**config.mk**
```make
export PLATFORM = asap7
export DESIGN_NAME = rca_result_accumulator_flat
export DESIGN_NICKNAME = d
export VERILOG_FILES = /design/src/rtl/rca_result_accumulator_if.sv /design/src/rtl/rca_result_accumulator.sv /design/src/flat_wrapper.sv
export SDC_FILE = /design/constraint.sdc
export NUM_CORES = 1
export LEC_CHECK = 0
export BUFFER_PORTS_ARGS = -buffer_cell BUFx3_ASAP7_75t_R
export CORE_ASPECT_RATIO = 1.2
export CORE_MARGIN = 1.2
export CORE_UTILIZATION = 56
export CORNER = BC
export CTS_CLUSTER_SIZE = 40
export DETAILED_ROUTE_END_ITERATION = 10
export PLACE_DENSITY = 0.77
export SLEW_MARGIN = 20
export SYNTH_ARGS = -nofsm -noshare
export SYNTH_HDL_FRONTEND = slang
export SYNTH_SLANG_ARGS = --single-unit
```
**constraint.sdc**
```tcl
# times in ps, capacitances in fF
create_clock -name clk -period 260 [get_ports clk]
set_input_delay 65 -clock clk [delete_from_list [all_inputs] [get_ports clk]]
set_output_delay 65 -clock clk [all_outputs]
set_load 3 [all_outputs]
```
**src/rtl/rca_result_accumulator_if.sv**
```systemverilog
// rca_result_accumulator_if: adder-result stream in (start, in_valid, s_in, cout_in), batch status out (busy, done, acc_out, carry_cnt, ovf)
interface rca_result_accumulator_if #(parameter int WIDTH = 4, parameter int ACC_W = 8);
  logic start;
  logic in_valid;
  logic [WIDTH-1:0] s_in;
  logic cout_in;
  logic busy;
  logic done;
  logic [ACC_W-1:0] acc_out;
  logic [3:0] carry_cnt;
  logic ovf;
  modport master(output start, in_valid, s_in, cout_in, input busy, done, acc_out, carry_cnt, ovf);
  modport slave(input start, in_valid, s_in, cout_in, output busy, done, acc_out, carry_cnt, ovf);
endinterface

```
**src/rtl/rca_result_accumulator.sv**
```systemverilog
// rca_result_accumulator: sums NUM_SAMPLES {cout,s} adder results per batch; ports clk, rst, b (slave: start/in_valid/s_in/cout_in in, busy/done/acc_out/carry_cnt/ovf out)
module rca_result_accumulator #(
  parameter int WIDTH = 4,
  parameter int ACC_W = 8,
  parameter int NUM_SAMPLES = 4
) (
  input logic clk,
  input logic rst,
  rca_result_accumulator_if.slave b
);
  typedef enum logic [1:0] {IDLE, ACCUM, DONE} state_t;
  state_t state, state_n;
  logic [7:0] cnt;
  logic take, clr, last;
  logic [ACC_W:0] sum;
  always_comb begin
    take = state == ACCUM && b.in_valid;
    clr = state == IDLE && b.start;
    last = take && cnt == 8'(NUM_SAMPLES - 1);
    sum = {1'b0, b.acc_out} + (ACC_W + 1)'({b.cout_in, b.s_in});
    state_n = clr ? ACCUM : last ? DONE : state == DONE ? IDLE : state;
  end
  always_ff @(posedge clk) begin
    if (rst) state <= IDLE;
    else state <= state_n;
  end
  always_ff @(posedge clk) begin
    if (rst) begin
      cnt <= '0;
      b.busy <= 1'b0;
      b.done <= 1'b0;
      b.acc_out <= '0;
      b.carry_cnt <= '0;
      b.ovf <= 1'b0;
    end else begin
      b.busy <= state_n == ACCUM;
      b.done <= state_n == DONE;
      if (clr) begin
        cnt <= '0;
        b.acc_out <= '0;
        b.carry_cnt <= '0;
        b.ovf <= 1'b0;
      end else if (take) begin
        cnt <= cnt + 8'd1;
        b.acc_out <= sum[ACC_W-1:0];
        b.ovf <= b.ovf | sum[ACC_W];
        b.carry_cnt <= b.carry_cnt + 4'(b.cout_in && b.carry_cnt != 4'd15);
      end
    end
  end
endmodule

```
**src/flat_wrapper.sv**
```systemverilog
// flat-port wrapper written by rule: the top's interface ports become plain ports
module rca_result_accumulator_flat 
#(
  parameter int WIDTH = 4,
  parameter int ACC_W = 8,
  parameter int NUM_SAMPLES = 4
)
  (clk, rst, b_start, b_in_valid, b_s_in, b_cout_in, b_busy, b_done, b_acc_out, b_carry_cnt, b_ovf);
  rca_result_accumulator_if #(.WIDTH(WIDTH), .ACC_W(ACC_W)) b_i ();
  input logic clk;
  input logic rst;
  input wire logic [$bits(b_i.start)-1:0] b_start;
  input wire logic [$bits(b_i.in_valid)-1:0] b_in_valid;
  input wire logic [$bits(b_i.s_in)-1:0] b_s_in;
  input wire logic [$bits(b_i.cout_in)-1:0] b_cout_in;
  output wire logic [$bits(b_i.busy)-1:0] b_busy;
  output wire logic [$bits(b_i.done)-1:0] b_done;
  output wire logic [$bits(b_i.acc_out)-1:0] b_acc_out;
  output wire logic [$bits(b_i.carry_cnt)-1:0] b_carry_cnt;
  output wire logic [$bits(b_i.ovf)-1:0] b_ovf;
  assign b_i.start = b_start;
  assign b_i.in_valid = b_in_valid;
  assign b_i.s_in = b_s_in;
  assign b_i.cout_in = b_cout_in;
  assign b_busy = b_i.busy;
  assign b_done = b_i.done;
  assign b_acc_out = b_i.acc_out;
  assign b_carry_cnt = b_i.carry_cnt;
  assign b_ovf = b_i.ovf;
  rca_result_accumulator #(.WIDTH(WIDTH), .ACC_W(ACC_W), .NUM_SAMPLES(NUM_SAMPLES)) u_core (.clk(clk), .rst(rst), .b(b_i));
endmodule
```
==> results.toml, run 1 <==
[finish]
antennaDiodeCount = 0
layout_common_cells = "DFFHQNx1, INVx1, BUFx3, AND3x1"
multi_input_area_um2 = 10.4
ff_latch_area_um2 = 7.29
drive_gt1_share_pct = 37.9
nets = 188
final_cell_area_um2 = 22.8
fill_cells = 177
final_common_cell = "DFFHQNx1"
area_growth_pct = 19.5

[floorplanning]
core_area_um2 = 32.5
num_rows = 23
dieArea_um2 = 68.0
io_pins = 24
start_util_pct = 58.7
die_width_um = 7.73
die_y_um = 8.80

[placement]
io_buffer_count = 23
placed_area_um2 = 22.2
dp_hpwl_um = 257
gp_congestion = 0.473

[global_route]
grt.total_usage_pct = 6.33
grt_max_degree = 21
grt.overflow.total = 0
grt_pass1_wl_um = 566
grt_pass1_vias = 1352

[clock_tree]
cts_tree = "done"
cts_buffers = 3
cts_setup_buffers = 0
cts-root-buf = "BUFx2"
clock_sinks = 25
cts_buffer_depth = 2
clk_pin_slew_ps = 34
cts_resized = 0
cts.htree.levels = 1
cts_hold_buf = 0
insertion_delay_ps = 38

[yosys]
synthCells = 154
syn-num-nets = 164
yosysSeqAreaShare_pct = 38.2
yosysWarnings = 1
ys_types = 28
syn_avg_cell_area_um2 = 0.124
ys.flop_type = "DFFHQNx1"
async_flop_share_pct = 0
yosys_register_bits = 25
syn-cell-area_um2 = 19.1

[power_and_ir_drop]
ir_drop_uv = 9620
p_per_area_nw_per_um2 = 13100
total_power_uw = 299
p_leak_uw = 0.0151

[worst_setup_path]
required_ps = 288
critPathKind = "register to register"
worstReg2RegStart = "u_core.b.acc_out[0]"
arrival_ps = 243
startpoint_type = "register"
crit_fanout = 3
reg2reg_to = "u_core.b.ovf"
startpoint = "u_core.b.acc_out[0]"
endpoint_kind = "register"
endpoint = "u_core.b.ovf"
regToRegSetupSlack_ps = 45
reg2reg_depth = 9

[timing]
period_needed_ps = 215
grt_setup_unrepaired = "no"
min_period_over_period_pct = 82.9
setup_viol = 0
slew-limit-headroom_pct = 67.8
hold_slack_ps = 34.2
finalClockSkew_ps = 3.56
finalHoldViolations = 0
fmax_ghz = 4.64
tightest_slew_ps = 103
fin_tns_setup_ps = 0
slew_viol_final = 0

[drt]
via_per_inst = 6.09
drtAntennaViolNets = 0
wirelength_um = 322
vias = 1357
drt-initial-drc-count = 13
drc = 0
drt-wirelength-per-cell_um = 1.44
dr.pass1.iters = 2

[flow_run]
drv_cap = 0

[hold_path]
hp-class = "input port to register"

[status]
status = "completed"
-- cells in the mapped netlist (all sizes together) (4+ instances only) --
library cell / number / area share, %
OR3: 12 / 5.5
AND2: 13 / 6.3
NAND2: 11 / 5.3
OAI21: 4 / 2.4
AND3: 15 / 6.9
OA211: 5 / 3.1
OR2: 5 / 2.3
DFFHQN: 25 / 38
AO21: 4 / 1.8
XNOR2: 5 / 4.2
INV: 24 / 5.5
BUF: 5 / 2.0
OR4: 4 / 2.1
OA21: 6 / 3.2
-- sequential cells by signal, summed over array words and instances, names as in the netlist --
signal / cells
u_core.b.ovf: 1
u_core.cnt: 8
u_core.b.done: 1
u_core.b.acc_out: 8
u_core.b.carry_cnt: 4
u_core.state: 2
u_core.b.busy: 1
-- worst min-delay path by stage --
stage | depth (start not counted) | slack (ps) | start | endpoint
2_1_floorplan | 1 | 38 | u_core.b.ovf | u_core.b.ovf
3_3_place_gp | 1 | 39 | u_core.b.ovf | u_core.b.ovf
3_5_place_dp | 1 | 40 | u_core.b.ovf | u_core.b.ovf
4_1_cts | 2 | 34 | rst | u_core.state[1]
5_1_grt | 2 | 33 | rst | u_core.b.done
6_report | 2 | 34 | rst | u_core.b.done
-- report_power, final --
group | internal (µW) | switching, µW | leakage (µW)
logic | 15.9 | 18.0 | 0.0104
clock network | 67.2 | 48.1 | 0.000587
registers | 147 | 2.70 | 0.00410
total | 230 | 68.8 | 0.0151
-- kinds of logic (layout without fill, tap and decap cells) --
group / Yosys count / in the layout / share of synthesized area (%)
AOI/OAI and AO/OA: 25 / 25 / 15.1
and+or+nand+nor: 66 / 66 / 31.8
adders and majority gates: 3 / 3 / 2.44
xor gates and xnor gates: 6 / 6 / 5.04
buffers and inverters: 29 / 52 / 7.48
DFF: 25 / 25 / 38.2
-- final cells by class --
type | count | area share, %
clock buffer | 4 | 2.88
timing repair buffer | 24 | 9.20
inverter | 24 | 4.60
sequential | 25 | 31.9
multi-input combinational | 100 | 45.5
tap | 46 | 5.88
-- critical path, cell delays in order (launching register included) --
cell	delay, ps
DFFHQNx1	47
INVx1	15
AND2x2	18
FAx1	17
INVx1	12
MAJx2	20
OAI21x1	10
MAJx2	25
OR4x1	29
AOI221x1	11
-- per-layer routing --
layer  GRT usage [%]  wire, µm
M2              12.4       117
M3              13.7       169
M4              1.79        19
M5              2.71        16
M6                 0         0
M7                 0         0
-- metrics by stage --
stage	utilization [%]	cells	worst slack (ps)
after floorplan	-	154	36.8
after global placement	68.1	219	28.5
after detailed placement	68.1	219	26.1
after CTS	70.1	223	44.8
after global routing	70.1	223	37.6
final	70.1	223	44.6
No activity file was read; power rests on OpenSTA's default activity.
==> run 2, diff against run 1 <==
CORE_UTILIZATION = 50   (was 56)
PLACE_DENSITY = 0.73   (was 0.77)
clock period = 195 ps   (was 260 ps; I/O delays follow)
==> run 2 against run 1 <==
  * The run now ends with setup timing unresolved
  * Count of clock-buffer cells in the layout is 1 lower
  * Clock power decreased by 17%
  * Cell count up 8.1%
  * Total power increased by 16%
  * First-iteration DRC count up 77%
  * Sequential power increased by 33%
  * Highest routed layer unchanged
==> results.toml, run 2 (synthesis gave the netlist of run 1 again) <==
[status]
status = "complete, but fails checks"
violations = "setup timing"

[clock_tree]
clk_pin_slew_ps = 36
cts_tree = "done"
clock_sinks = 25
cts-root-buf = "BUFx2"
cts_resized = 0
insertion_delay_ps = 39
cts_buffer_depth = 2
cts_buffers = 3
cts.htree.levels = 1

[placement]
gp_congestion = 0.479
dp_hpwl_um = 278
io_buffer_count = 23

[floorplanning]
die_width_um = 8.04
die_y_um = 9.17
dieArea_um2 = 73.7
core_area_um2 = 36.0
io_pins = 24
start_util_pct = 53.0
num_rows = 24

[finish]
antennaDiodeCount = 0
reg_top3 = "u_core.b.acc_out: 8 flops, u_core.cnt: 8 flops, u_core.b.carry_cnt: 4 flops"
area_growth_pct = 26.2
fin_util_pct = 66.9
nets = 204
final_common_cell = "BUFx3"
drive_gt1_share_pct = 44.0
layout_common_cells = "BUFx3, DFFHQNx1, INVx1, AND3x1, OR3x1"

[timing]
slew-limit-headroom_pct = 87.7
min_period_over_period_pct = 102
fmax_ghz = 5.01
fin_tns_setup_ps = -7.09
finalHoldViolations = 0
setup_viol = 3
slew_viol_final = 0
tightest_slew_ps = 39.5
grt_setup_unrepaired = "yes"
finalClockSkew_ps = 3.73
setup_ws_ps = -4.69
period_needed_ps = 200

[worst_setup_path]
reg2reg_depth = 9
required_ps = 226
endpoint_kind = "register"
worstReg2RegStart = "u_core.b.acc_out[0]"
regToRegSetupSlack_ps = -5
crit_fanout = 3
reg2reg_to = "u_core.b.ovf"
startpoint_type = "register"
critPathKind = "register to register"
arrival_ps = 230

[drt]
drc = 0
via_per_inst = 5.88
wl_m3_um = 168
drtAntennaViolNets = 0
wirelength_um = 335
wl_m2_um = 129
drt-wirelength-per-cell_um = 1.39
drt-initial-drc-count = 23
route.m4.wl_um = 24
routed.top_layer = "M5"
vias = 1417
dr.pass1.iters = 2

[flow_run]
drv_cap = 0

[hold_path]
min_from = "rst"
hp-class = "input port to register"
min_path_cells = 2
min_to = "u_core.state[1]"

[global_route]
grt.total_usage_pct = 5.92
grt_max_degree = 17
grt_pass1_vias = 1462
grt.overflow.total = 0
grt_pass1_wl_um = 597

[power_and_ir_drop]
p_leak_uw = 0.0167
p_per_area_nw_per_um2 = 14400
ir_drop_uv = 6720
run 2: repair_timing:
item,CTS,global route
setup buffers,2,0
pin swaps,6,1
hold buffers,0,0
endpoints found under the setup margin,3,3
run 2: metal layers:
| metal | global-route usage, % | vias up |
|---|---|---|
| M5 | 2.20 | 0 |
| M3 | 12.1 | 57 |
| M6 | 0 | 0 |
| M1 | - | 588 |
| M2 | 12.4 | 757 |
| M4 | 1.86 | 15 |
| M7 | 0 | - |
run 2: worst max path at each step:
| stage | from | endpoint | slack [ps] |
|---|---|---|---|
| detailed placement | b_s_in[0] | u_core.b.acc_out[4] | -18 |
| global route | u_core.b.acc_out[0] | u_core.b.ovf | -12 |
| global placement | b_s_in[0] | u_core.b.acc_out[4] | -15 |
| finish | u_core.b.acc_out[0] | u_core.b.ovf | -5 |
| CTS | u_core.b.acc_out[0] | u_core.b.ovf | -6 |
| floorplan | u_core.b.acc_out[0] | u_core.b.acc_out[4] | -11 |
run 2: final cells by class:
class,instances,area [µm²]
fillers,206,11.9
multi-input cells,100,10.4
flip-flops and latches,25,7.30
repair buffers,40,3.56
well taps,48,1.40
inverters,24,1.06
clock buffers,3,0.219
clock inverters,1,0.117
run 2: through the flow:
stage               std cells  area [µm²]  setup WS, ps  power (µW)  hold WS (ps)
floorplan                 154        19.2         -10.5         241          37.5
global placement          235        23.6         -15.2         259          38.8
detailed placement        235        23.6         -18.1         259          39.6
CTS                       241        24.1         -5.71         349          15.9
global route              241        24.1         -12.1         357          13.8
finish                    241        24.1         -4.69         348          16.3
run 2: worst max-delay path, stage by stage (launching register included):
cell,delay (ps)
DFFHQNx1,46
INVx2,10
AND2x4,15
FAx1,15
INVx1,11
MAJx2,20
OAI21x1,9
MAJx2,24
OR4x1,29
AOI221x1,11
run 2: report_power, final:
group,internal (µW),switching (µW)
Clock,26.7,68.4
Combinational,27.4,26.6
Sequential,196,2.73
==> run 3, diff against run 2 <==
PLACE_DENSITY = default   (was 0.73)
PLACE_DENSITY_LB_ADDON = 0.1   (was default)
==> run 3 against run 2 <==
  * The run still ends with setup timing unresolved
  * Via count down 2.6%
  * Cell count up 1.2%
  * Register-to-register slack got worse by 2 ps
  * Global-route usage down 0.43 points
  * Count of clock-buffer cells in the layout grew 1
  * Sequential power about the same
  * Core utilization increased by 1.7 points
  * Sequential share of layout area shrank 0.73 points
  * Critical endpoint unchanged
  * Total power grew 18%
  * Final area increased by 2.5%
==> results.toml, run 3 (synthesis gave the netlist of run 1 again) <==
[clock_tree]
cts.htree.levels = 1
cts-root-buf = "BUFx2"
clk_pin_slew_ps = 35
cts_buffer_depth = 2
clock_sinks = 25
insertion_delay_ps = 39
cts_tree = "done"
cts_buffers = 3

[global_route]
grt_pass1_vias = 1338
grt_pass1_wl_um = 550
m4_usage_pct = 1.75
grt.overflow.total = 0
grt_max_degree = 16
top_usage_layer = "M2"
grt_util_m3_pct = 11.0
grt.total_usage_pct = 5.49
grt_util_m2_pct = 11.7

[finish]
area_growth_pct = 29.3
nets = 207
drive_gt1_share_pct = 45.4
antennaDiodeCount = 0
fill_cells = 203
ff_latch_area_um2 = 7.30
multi_input_area_um2 = 10.5
fin_util_pct = 68.5
layout_common_cells = "BUFx3, DFFHQNx1, INVx1, AND3x1, OR3x1"
reg_top3 = "u_core.b.acc_out: 8 flops, u_core.cnt: 8 flops, u_core.b.carry_cnt: 4 flops"
fin_cells = 244
final_common_cell = "BUFx3"

[worst_setup_path]
regToRegSetupSlack_ps = -6
critPathKind = "register to register"
required_ps = 223
crit_fanout = 3
endpoint_kind = "register"
worstReg2RegStart = "u_core.b.acc_out[0]"
reg2reg_depth = 9
reg2reg_to = "u_core.b.ovf"
startpoint_type = "register"
arrival_ps = 229

[drt]
drt-initial-drc-count = 12
drtAntennaViolNets = 0
drt-wirelength-per-cell_um = 1.34
wirelength_um = 326
via_per_inst = 5.66
dr.pass1.iters = 2
vias = 1380
drc = 0

[status]
violations = "setup timing"
status = "complete, but fails checks"

[timing]
slew-limit-headroom_pct = 86.7
grt_setup_unrepaired = "yes"
fmax_ghz = 4.96
tightest_slew_ps = 42.7
min_period_over_period_pct = 103
finalClockSkew_ps = 3.44
fin_tns_setup_ps = -10.2
period_needed_ps = 201
finalHoldViolations = 0
hold_slack_ps = 17.2
setup_ws_ps = -6.44
setup_viol = 3
slew_viol_final = 0

[hold_path]
min_from = "rst"
hp-class = "input port to register"
min_to = "u_core.state[1]"
min_path_cells = 2

[power_and_ir_drop]
comb_power_share_pct = 13.7
ir_drop_uv = 11900
p_sw_share_pct = 23.3
power.share.clock_pct = 38.0
p_per_area_nw_per_um2 = 16600
power_switching_uw = 95.5
p_int_uw = 315
p_leak_uw = 0.0174
p_seq_share_pct = 48.3

[floorplanning]
dieArea_um2 = 73.7
die_y_um = 9.17
start_util_pct = 53.0
die_width_um = 8.04
num_rows = 24
io_pins = 24
core_area_um2 = 36.0

[placement]
gp_congestion = 0.484
dp_hpwl_um = 261
place_inst = 237
io_buffer_count = 23

[flow_run]
drv_cap = 0
[run 3: changes by cell type in the layout (fill, tap and decap cells not counted), sizes merged]
cell  previous run  this run
INV             25        24
BUF             43        47
[run 3: per-stage QoR]
step	power [µW]	instance area (µm²)	setup WS [ps]
after floorplan	241	19.2	-10.5
after global placement	260	23.8	-14.9
after detailed placement	261	23.8	-16.9
after CTS	410	24.6	-5.40
after global routing	419	24.7	-11.3
final	410	24.7	-6.44
[run 3: what timing repair did]
action	4_1_cts	5_1_grt
pin swaps	5	2
setup buffers	2	1
gates resized for setup	0	1
setup endpoints to repair	3	5
hold buffers	0	0
[run 3: worst max path at each step]
stage / end / slack, ps / cells past startpoint / startpoint
finish: u_core.b.ovf / -6 / 9 / u_core.b.acc_out[0]
global route: u_core.b.ovf / -11 / 9 / u_core.b.acc_out[0]
CTS: u_core.b.ovf / -5 / 9 / u_core.b.acc_out[0]
detailed placement: u_core.cnt[7] / -17 / 7 / b_in_valid
global placement: u_core.b.acc_out[4] / -15 / 9 / b_s_in[0]
floorplan: u_core.b.acc_out[4] / -11 / 9 / u_core.b.acc_out[0]
[run 3: power groups by stage]
| stage | sequential, µW | combinational (µW) | clock, µW |
|---|---|---|---|
| after floorplan | 206 | 35.3 | 0 |
| after detailed placement | 206 | 55.0 | 0 |
| after global placement | 206 | 54.7 | 0 |
| after global routing | 199 | 58.5 | 162 |
| final | 198 | 56.1 | 156 |
| after CTS | 198 | 56.0 | 156 |
[run 3: layer usage]
layer / part of all wire, % / wire, µm / up-vias
M4: 5.2 / 17 / 17
M5: 3.7 / 12 / 0
M2: 41 / 133 / 734
M7: 0 / 0 / -
M3: 50 / 163 / 35
M1: - / - / 594
M6: 0 / 0 / 0
[run 3: final cells by class]
cell class              instances  share of cell area, %
clock buffers                   4                   2.66
multi-input cells             100                   42.3
flip-flops and latches         25                   29.6
well taps                      48                   5.67
repair buffers                 43                   15.5
inverters                      24                   4.31
[run 3: worst max-delay path, stage by stage (launching register included)]
cell and delay [ps]:
DFFHQNx1 46, INVx2 10, AND2x4 15, FAx1 15
INVx1 11, MAJx2 20, OAI21x1 10, MAJx2 24
OR4x1 27, AOI221x1 11
